## src/rtl/rom_ram_pkg.sv

```systemverilog
// Shared encodings and parameter limits for the ROM-to-RAM copy engine.
package rom_ram_pkg;

  // Engine states; IDLE must stay at zero so the state output resets to 0.
  typedef enum logic [1:0] {
    IDLE  = 2'd0,
    ISSUE = 2'd1,
    DRAIN = 2'd2
  } state_t;

  // Job mode: COPY moves ROM words, FILL writes a constant word.
  typedef enum logic {
    MODE_COPY = 1'b0,
    MODE_FILL = 1'b1
  } mode_t;

  // Supported ROM read latency range, in clock edges.
  localparam int RD_LATENCY_MIN = 1;
  localparam int RD_LATENCY_MAX = 4;

  function automatic bit rd_latency_ok(input int lat);
    return (lat >= RD_LATENCY_MIN) && (lat <= RD_LATENCY_MAX);
  endfunction

endpackage

```

## src/rtl/rom_ram_tag_pipe.sv

```systemverilog
// Tag pipeline matching the ROM read latency. Each issued read pushes
// {valid, destination address}; the tag leaves the last stage on the same
// edge the ROM data for that read is sampled.
module rom_ram_tag_pipe #(
  parameter int DEPTH  = 2,
  parameter int ADDR_W = 19
) (
  input  logic              clk,
  input  logic              reset,
  input  logic              flush,
  input  logic              in_valid,
  input  logic [ADDR_W-1:0] in_addr,
  output logic              out_valid,
  output logic [ADDR_W-1:0] out_addr,
  output logic              empty
);

  logic [DEPTH-1:0]  valid_q;
  logic [ADDR_W-1:0] addr_q [DEPTH];

  // Shift tags one stage per edge; flush kills every in-flight valid bit.
  always_ff @(posedge clk or negedge reset) begin
    if (!reset) begin
      valid_q <= '0;
      for (int i = 0; i < DEPTH; i++) addr_q[i] <= '0;
    end else begin
      valid_q[0] <= in_valid & ~flush;
      addr_q[0]  <= in_addr;
      for (int i = 1; i < DEPTH; i++) begin
        valid_q[i] <= valid_q[i-1] & ~flush;
        addr_q[i]  <= addr_q[i-1];
      end
    end
  end

  assign out_valid = valid_q[DEPTH-1];
  assign out_addr  = addr_q[DEPTH-1];
  assign empty     = ~|valid_q;

endmodule

```

## src/rtl/rom_ram_copier.sv

```systemverilog
// Block copy / constant fill engine from a fixed-latency ROM read port into a
// RAM write port, one word per cycle.
// Handshake: start is a one-cycle request honoured only in IDLE; busy is high
// from the cycle after acceptance until the job ends; done is sticky and is
// cleared by the next accepted start; abort cancels a running job at the next
// edge and leaves done low.
module rom_ram_copier
  import rom_ram_pkg::*;
#(
  parameter int DATA_W     = 8,
  parameter int ADDR_W     = 19,
  parameter int RD_LATENCY = 2
) (
  input  logic              clk,
  input  logic              reset,
  input  logic              start,
  input  logic              abort,
  input  logic              mode,
  input  logic [ADDR_W-1:0] src_base,
  input  logic [ADDR_W-1:0] dst_base,
  input  logic [ADDR_W-1:0] length,
  input  logic [DATA_W-1:0] fill_value,
  output logic              busy,
  output logic              done,
  output logic [ADDR_W-1:0] rom_addr,
  input  logic [DATA_W-1:0] rom_data,
  output logic [ADDR_W-1:0] ram_wraddr,
  output logic [DATA_W-1:0] ram_data,
  output logic              ram_wren,
  output state_t            fsm_state
);

  if (!rd_latency_ok(RD_LATENCY)) begin : g_bad_latency
    $error("rom_ram_copier: RD_LATENCY out of range");
  end

  localparam logic [ADDR_W-1:0] ONE = ADDR_W'(1);

  state_t            state_q, state_d;
  mode_t             mode_q;
  logic [DATA_W-1:0] fill_q;
  logic [ADDR_W-1:0] next_src_q;
  logic [ADDR_W-1:0] next_dst_q;
  logic [ADDR_W-1:0] remaining_q;

  logic              accept;
  logic              issue;
  logic              flush;
  logic              finish;
  logic [ADDR_W-1:0] tag_addr;
  logic              tag_valid;
  logic [ADDR_W-1:0] tag_out_addr;
  logic              pipe_empty;

  // Next-state and control strobes. The accepting edge already issues
  // index 0, so rom_addr is valid in the first busy cycle.
  always_comb begin
    state_d = state_q;
    accept  = 1'b0;
    issue   = 1'b0;
    flush   = 1'b0;
    finish  = 1'b0;
    case (state_q)
      IDLE: begin
        if (start) begin
          if (length != '0) begin
            accept  = 1'b1;
            issue   = 1'b1;
            state_d = (length == ONE) ? DRAIN : ISSUE;
          end else begin
            finish = 1'b1;
          end
        end
      end
      ISSUE: begin
        if (abort) begin
          flush   = 1'b1;
          state_d = IDLE;
        end else begin
          issue = 1'b1;
          if (remaining_q == ONE) state_d = DRAIN;
        end
      end
      DRAIN: begin
        if (abort) begin
          flush   = 1'b1;
          state_d = IDLE;
        end else if (pipe_empty) begin
          finish  = 1'b1;
          state_d = IDLE;
        end
      end
      default: state_d = IDLE;
    endcase
  end

  // State register.
  always_ff @(posedge clk or negedge reset) begin
    if (!reset) state_q <= IDLE;
    else        state_q <= state_d;
  end

  // Job parameters, issue-side address counters and the sticky done flag.
  always_ff @(posedge clk or negedge reset) begin
    if (!reset) begin
      mode_q      <= MODE_COPY;
      fill_q      <= '0;
      rom_addr    <= '0;
      next_src_q  <= '0;
      next_dst_q  <= '0;
      remaining_q <= '0;
      done        <= 1'b0;
    end else begin
      if (accept) begin
        mode_q      <= mode_t'(mode);
        fill_q      <= fill_value;
        rom_addr    <= src_base;
        next_src_q  <= src_base + ONE;
        next_dst_q  <= dst_base + ONE;
        remaining_q <= length - ONE;
        done        <= 1'b0;
      end else if (issue) begin
        rom_addr    <= next_src_q;
        next_src_q  <= next_src_q + ONE;
        next_dst_q  <= next_dst_q + ONE;
        remaining_q <= remaining_q - ONE;
      end
      if (finish) done <= 1'b1;
    end
  end

  assign tag_addr = accept ? dst_base : next_dst_q;

  rom_ram_tag_pipe #(
    .DEPTH  (RD_LATENCY),
    .ADDR_W (ADDR_W)
  ) u_tag_pipe (
    .clk       (clk),
    .reset     (reset),
    .flush     (flush),
    .in_valid  (issue),
    .in_addr   (tag_addr),
    .out_valid (tag_valid),
    .out_addr  (tag_out_addr),
    .empty     (pipe_empty)
  );

  // Write-side registers: load when a tag matures, hold address/data otherwise.
  always_ff @(posedge clk or negedge reset) begin
    if (!reset) begin
      ram_wren   <= 1'b0;
      ram_wraddr <= '0;
      ram_data   <= '0;
    end else begin
      ram_wren <= tag_valid & ~flush;
      if (tag_valid && !flush) begin
        ram_wraddr <= tag_out_addr;
        ram_data   <= (mode_q == MODE_FILL) ? fill_q : rom_data;
      end
    end
  end

  assign busy      = (state_q != IDLE);
  assign fsm_state = state_q;

endmodule

```

## config.mk

```make
export PLATFORM = asap7
export DESIGN_NAME = rom_ram_copier
export DESIGN_NICKNAME = d
export VERILOG_FILES = /design/src/rtl/rom_ram_pkg.sv /design/src/rtl/rom_ram_tag_pipe.sv /design/src/rtl/rom_ram_copier.sv
export SDC_FILE = /design/constraint.sdc
export NUM_CORES = 1
export LEC_CHECK = 0
export BUFFER_PORTS_ARGS = -buffer_cell BUFx2_ASAP7_75t_R
export CAP_MARGIN = 40
export CELL_PAD_IN_SITES_DETAIL_PLACEMENT = 1
export CELL_PAD_IN_SITES_GLOBAL_PLACEMENT = 1
export CORE_MARGIN = 1
export CORE_UTILIZATION = 51
export CORNER = WC
export CTS_CLUSTER_SIZE = 16
export DETAILED_ROUTE_END_ITERATION = 10
export GPL_TIMING_DRIVEN = 0
export HOLD_SLACK_MARGIN = 10.0
export MAX_ROUTING_LAYER = M5
export PLACE_DENSITY = 0.95
export SYNTH_ARGS = -nofsm -noshare
export SYNTH_HDL_FRONTEND = slang
export SYNTH_SLANG_ARGS = --single-unit
```

## constraint.sdc

```tcl
# times in ps, capacitances in fF
create_clock -name clk -period 990 [get_ports clk]
set_clock_uncertainty 10 [all_clocks]
set_input_delay 99 -clock clk [delete_from_list [all_inputs] [get_ports clk]]
set_output_delay 99 -clock clk [all_outputs]
set_load 1 [all_outputs]
```

=== Word-level counts from Yosys, hierarchy flattened ===
Cells that the tools add are included.

* Bits in registers: 156
* Bits of input ports: 78
* Output and inout port bits: 51
* Logic and storage cells: 74

* $add $sub $neg: 6
* Equality and inequality tests: 8
* Multiplexer cells: 32
* Bitwise gates (word level): 4
* Reduce and logical (&&, ||, !) cells: 10

{| class="wikitable"
|+ Operator list
! operator !! number
|-
| 19-bit 2-to-1 mux || 9
|-
| 19-bit by 1-bit adder with 19-bit output, second input constant || 4
|-
| 19-bit by 1-bit equality test with 1-bit output, second input constant || 2
|-
| 19-bit by 1-bit subtractor with 19-bit output, second input constant || 2
|-
| 19-bit nonzero test || 1
|-
| 2-bit 2-to-1 mux || 7
|-
| 1-bit 2-to-1 mux || 12
|-
| 8-bit 2-to-1 mux || 1
|-
| 3-bit != test, second input constant || 2
|-
| 2-bit case mux with 3 select lines || 1
|-
| 2-bit nonzero test || 3
|-
| 2-bit != test, second input constant || 2
|-
| 1-bit case mux with 2 select lines || 2
|-
| 4-bit AND reduction || 1
|-
| 2-bit OR reduction || 2
|-
| 1-bit bitwise AND || 3
|-
| 2-bit by 1-bit equality test with 1-bit output, second input constant || 1
|-
| 2-bit equality test, second input constant || 1
|-
| 2-bit zero test || 1
|-
| 1-bit logical AND || 1
|-
| 1-bit zero test || 1
|-
| 1-bit inverter || 1
|}

=== Longest topological paths before layout ===
* Depth in word-level cells: 6
* Depth in mapped cells: 12
* Mapped depth without buffers: 8

=== By module ===
From an unflattened synthesis, not the netlist that was laid out.

* Cells, all modules: 881
* Area, all modules: 124.120 um^2

{| class="wikitable"
|+ Modules (own cells, without submodules)
! module !! instances !! cells an instance !! area an instance (um^2)
|-
| rom_ram_copier || 1 || 778 || 105.443
|-
| rom_ram_tag_pipe || 1 || 103 || 18.677
|}

=== Worst setup path before layout ===
Ideal clock, no wire load.

* Path type: input -> register
* Start: input port length[15]
* End: register next_src_q[9]
* Arrival time: 607.8 ps
* Required time: 969.4 ps
* Path slack: 361.6 ps
* Stages: 11
* Path buffers: 4
* Cell sequence: BUFx6f -> OR4x1 -> OR4x1 -> BUFx6f -> OA21x2 -> BUFx6f -> OA21x2 -> OR4x1 -> OR4x1 -> OA211x2 -> BUFx6f

* Cells in the longest elaborated chain, start to end: 5

{| class="wikitable"
|+ RTL lines
! item !! line !! RTL
|-
| start, declared || rom_ram_copier.sv:21 || <nowiki>input logic [ADDR_W-1:0] length,</nowiki>
|-
| 19-bit nonzero test (*) || rom_ram_copier.sv:66 || <nowiki>if (length != '0) begin</nowiki>
|-
| 1-bit 2-to-1 mux (*) || rom_ram_copier.sv:66 ||
|-
| 1-bit 2-to-1 mux (*) || rom_ram_copier.sv:65 || <nowiki>if (start) begin</nowiki>
|-
| 1-bit case mux with 2 select lines or 1-bit 2-to-1 mux (tied branches) || rom_ram_copier.sv:63 || <nowiki>case (state_q)</nowiki>
|-
| 2-bit nonzero test (no source line) or 19-bit 2-to-1 mux (tied branches) || - ||
|-
| end signal, assigned || rom_ram_copier.sv:118 || <nowiki>next_src_q <= src_base + ONE;</nowiki>
|-
| end signal, assigned || rom_ram_copier.sv:124 || <nowiki>next_src_q <= next_src_q + ONE;</nowiki>
|-
| end, declared || rom_ram_copier.sv:42 || <nowiki>logic [ADDR_W-1:0] next_src_q;</nowiki>
|}

Every way passes the cells marked *; elsewhere a longest branch is shown, timed or not.
A chain may end at the register's enable or synchronous reset.

=== Worst setup path in the final report ===
* Start: register state_q[0] (netlist: fsm_state[0])
* End: register next_src_q[17]

* Cells in the longest elaborated chain, start to end: 3

{| class="wikitable"
|+ RTL lines
! item !! line !! RTL
|-
| start, declared || rom_ram_copier.sv:39 || <nowiki>state_t state_q, state_d;</nowiki>
|-
| start signal, assigned || rom_ram_copier.sv:100 || <nowiki>else state_q <= state_d;</nowiki>
|-
| 2-bit by 1-bit equality test with 1-bit output or 2-bit zero test (tied branches) || rom_ram_copier.sv:63 ||
|-
| 1-bit case mux with 2 select lines or 1-bit 2-to-1 mux (tied branches) || rom_ram_copier.sv:63 ||
|-
| 2-bit nonzero test (no source line) or 19-bit 2-to-1 mux (tied branches) || - ||
|}

Parallel ways exist; a longest one is shown, timed or not.

==> flow_summary.ini <==
[setup_path]
worstReg2RegEnd = next_src_q[17]
reg2reg_from = fsm_state[0]
crit_path_max_incr_delay_ps = 126
timing.critical_path.max_delay_family = buffers and inverters
critical_path_buf_inv_count = 5
critPathCaptureType = flop
r2r_slack_ps = 302
crit_path_frequent_cell = BUFx2_ASAP7_75t_R
reg2reg_depth = 10
setup.worst_path.start_class = flop
crit_chain = AND3x1 -> BUFx2 -> OAI21x1 -> BUFx3 -> AND2x2 -> INVx1 -> BUFx2 -> BUFx2 -> OAI22x1 -> AOI211x1
timing.critical_path.required_ps = 1071
setup.worst_path.class = reg2reg
cp_data_arrival_time_ps = 769
timing.critical_path.slowest_stage_cell = DFFASRHQNx1_ASAP7_75t_R
timing.critical_path.fanout_max = 10

[sta]
tns_ps = 0
fin_crit_sh = 0.695
final.setup.worst_slack_ps = 302
peak_clock_frequency_supported_by_timing_ghz = 1.45
slew_viol_final = 0
setup_viol = 0
rsz0062_at_grt = no
timing_worst_slew_pin_value_ps = 142
hold_slack_ps = 13.1
report.final.hold_viol_count = 0
slew_headroom = 0.557
final.min_clock_period_ps = 688

[route]
route.detailed.drc = 0
detail_route.wirelength_mm = 3.41
wl_per_cell_um = 2.54
dr.first_iter.drc_count = 245
avgViaCountPerCell = 7.54
antenna_violating_nets_post_route = 0
detailroute.via_count = 10102
firstDrtPassIters = 4

[floorplan]
fp.dieH_um = 17.9
initial_utilization = 0.518
num_rows = 58
boundaryPins = 129
die_width_um = 17.9
fp.dieArea_sq_um = 319
core_sq_um = 248

[placed_design]
place_ws_ps = 270
io_buffer_count = 127
hpwlAfterDp_mm = 2.39
gpl.final_weighted_congestion = 0.609

[layout]
fraction_of_layout_cells_with_a_size_suffix_above_1 = 0.346
multiInputGateArea_sq_um = 59.7
fill_cell_total_of_the_finished_layout = 1844
flow.area_growth_from_synthesis_pct = 22.2
num-nets-final = 1289
sequential_cell_area_sq_um = 59.1
n_antenna_cell = 0

[job]
cap_viol_max_count = 0

[global_routing]
grt_pass1_vias = 9554
global_route.overflow_total = 0
grt_first_pass_wirelength_mm = 5.25
grt_start_max_net_pins = 60
grt_usage = 0.168

[logic_synthesis]
yosysSeqAreaShare = 0.460
syn-cell-area_sq_um = 128
netlist_instances = 885
synth.avg_cell_area_sq_um = 0.145
synth_warnings = 1
synth.lib_cells_used.distinct = 36
postSynthRegisterBits = 156

[min_path]
min_path_cells = 4
holdCritPathClass = in2reg
min-delay-start = rom_data[2]
worst_hold_path.endpoint = ram_data[2]

[power]
total_leakage_power_uw = 1.43
worst_case_vdd_ir_drop_uv = 1880
p_per_area_nw_per_um2 = 5310

[clock_tree]
clkTransAtPathRegs_ps = 28
cts_root_buffer = BUFx4_ASAP7_75t_R
htree_levels = 4
clkLatencyLatePin_ps = 131
cts_tree = done
tritoncts.num_buffers = 17
cts.sinks = 156
cts_max_path_buffers = 2

[outcome]
run_status = finished, final reports clean
==> metrics by stage <==
step	cells	util	instance area [sq um]	power, uW
final	1340	0.634	157	833
after global routing	1340	0.634	157	858
after global placement	1283	0.597	148	677
after detailed placement	1285	0.601	149	687
after CTS	1338	0.633	157	830
after floorplan	1040	-	135	600
==> worst min-delay path: stages <==
cell and delay (ps):
BUFx2_ASAP7_75t_R 23, NAND2x1_ASAP7_75t_R 12, OA211x2_ASAP7_75t_R 33, AOI21x1_ASAP7_75t_R 12
==> state kept, by name, indices dropped and copies added (netlist names), 8 cells and up <==
signal / flops
rom_addr: 19
next_src_q: 19
ram_wraddr: 19
u_tag_pipe.addr_q: 19
fill_q: 8
next_dst_q: 19
remaining_q: 19
u_tag_pipe.out_addr: 19
ram_data: 8
==> cell usage in the layout (no fill, tap or decap), drive strengths merged, types with 34 or more instances in the layout <==
cell	count
INV	110
OA21	53
AOI21	35
BUF	235
AO21	72
NOR2	42
TIEHI	156
DFFASRHQN	156
NAND2	69
AND2	34
==> synth_stat cells <==
library cell,n,share of area
OR2x2_ASAP7_75t_R,16,0.011
OA21x2_ASAP7_75t_R,53,0.042
OA22x2_ASAP7_75t_R,2,0.0023
OAI22x1_ASAP7_75t_R,10,0.011
AOI21x1_ASAP7_75t_R,35,0.032
AND2x2_ASAP7_75t_R,34,0.023
AND5x1_ASAP7_75t_R,8,0.0073
BUFx3_ASAP7_75t_R,5,0.0034
AOI221x1_ASAP7_75t_R,1,0.0016
AOI22x1_ASAP7_75t_R,3,0.0034
OR4x1_ASAP7_75t_R,10,0.0079
AO21x1_ASAP7_75t_R,72,0.049
OR3x1_ASAP7_75t_R,25,0.017
TIEHIx1_ASAP7_75t_R,1,0.00034
BUFx4f_ASAP7_75t_R,1,0.00091
OR5x1_ASAP7_75t_R,5,0.0045
OA211x2_ASAP7_75t_R,33,0.030
NOR3x1_ASAP7_75t_R,3,0.0037
INVx1_ASAP7_75t_R,103,0.035
XOR2x2_ASAP7_75t_R,7,0.0087
AO221x1_ASAP7_75t_R,4,0.0045
AND4x1_ASAP7_75t_R,18,0.014
NAND3x1_ASAP7_75t_R,1,0.0012
OAI21x1_ASAP7_75t_R,22,0.020
AOI211x1_ASAP7_75t_R,17,0.023
AND3x1_ASAP7_75t_R,33,0.022
XNOR2x2_ASAP7_75t_R,27,0.034
AO22x1_ASAP7_75t_R,3,0.0031
DFFASRHQNx1_ASAP7_75t_R,156,0.46
NAND2x1_ASAP7_75t_R,69,0.047
AO31x2_ASAP7_75t_R,1,0.0018
BUFx2_ASAP7_75t_R,53,0.030
OA31x2_ASAP7_75t_R,4,0.0068
NOR2x1_ASAP7_75t_R,42,0.029
BUFx6f_ASAP7_75t_R,4,0.0045
AO32x1_ASAP7_75t_R,4,0.0036
==> kinds of logic (layout without fill, tap and decap cells) <==
logic type / count (synthesis) / in the layout / share of synthesized area
DFF: 156 / 156 / 0.460
buffers and inverters: 166 / 350 / 0.0740
AOI/OAI and AO/OA: 264 / 264 / 0.235
other: 1 / 156 / 0.000341
and+or+nand+nor: 264 / 264 / 0.188
xor gates and xnor gates: 34 / 34 / 0.0425
==> final cells by class <==
type / instances / area share
Tap cell: 116 / 0.0215
Buffer: 63 / 0.0319
Tie cell: 156 / 0.0435
Inverter: 103 / 0.0287
Clock inverter: 12 / 0.0155
Multi-Input combinational cell: 562 / 0.381
Timing Repair Buffer: 152 / 0.0764
Clock buffer: 20 / 0.0252
Sequential cell: 156 / 0.377
==> power breakdown <==
| part | internal [uW] | switching, uW |
|---|---|---|
| combinational | 186 | 202 |
| clock | 72.5 | 67.2 |
| sequential | 254 | 49.7 |
==> how the worst max path moves through the flow <==
stage	from	end	slack, ps	depth (start not counted)
after floorplan	length[15]	next_src_q[9]	362	11
after global placement	length[5]	rom_addr[6]	268	12
after detailed placement	length[5]	rom_addr[6]	270	12
after CTS	fsm_state[0]	next_src_q[17]	321	10
after global routing	fsm_state[0]	next_src_q[17]	294	10
final	fsm_state[0]	next_src_q[17]	302	10
==> timing repair <==
action | in CTS | in global routing
endpoints found under the hold margin | 65 | 2
setup buffers | 0 | 0
hold buffers | 21 | 2
==> routing by layer <==
metal / routed length [um] / up-vias / track usage
M1: - / 3507 / -
M2: 1140 / 5663 / 0.284
M3: 1770 / 815 / 0.278
M4: 369 / 117 / 0.0271
M5: 129 / 0 / 0.0381
M6: 0 / 0 / -
M7: 0 / - / -
(Power assumes the default switching activity.)
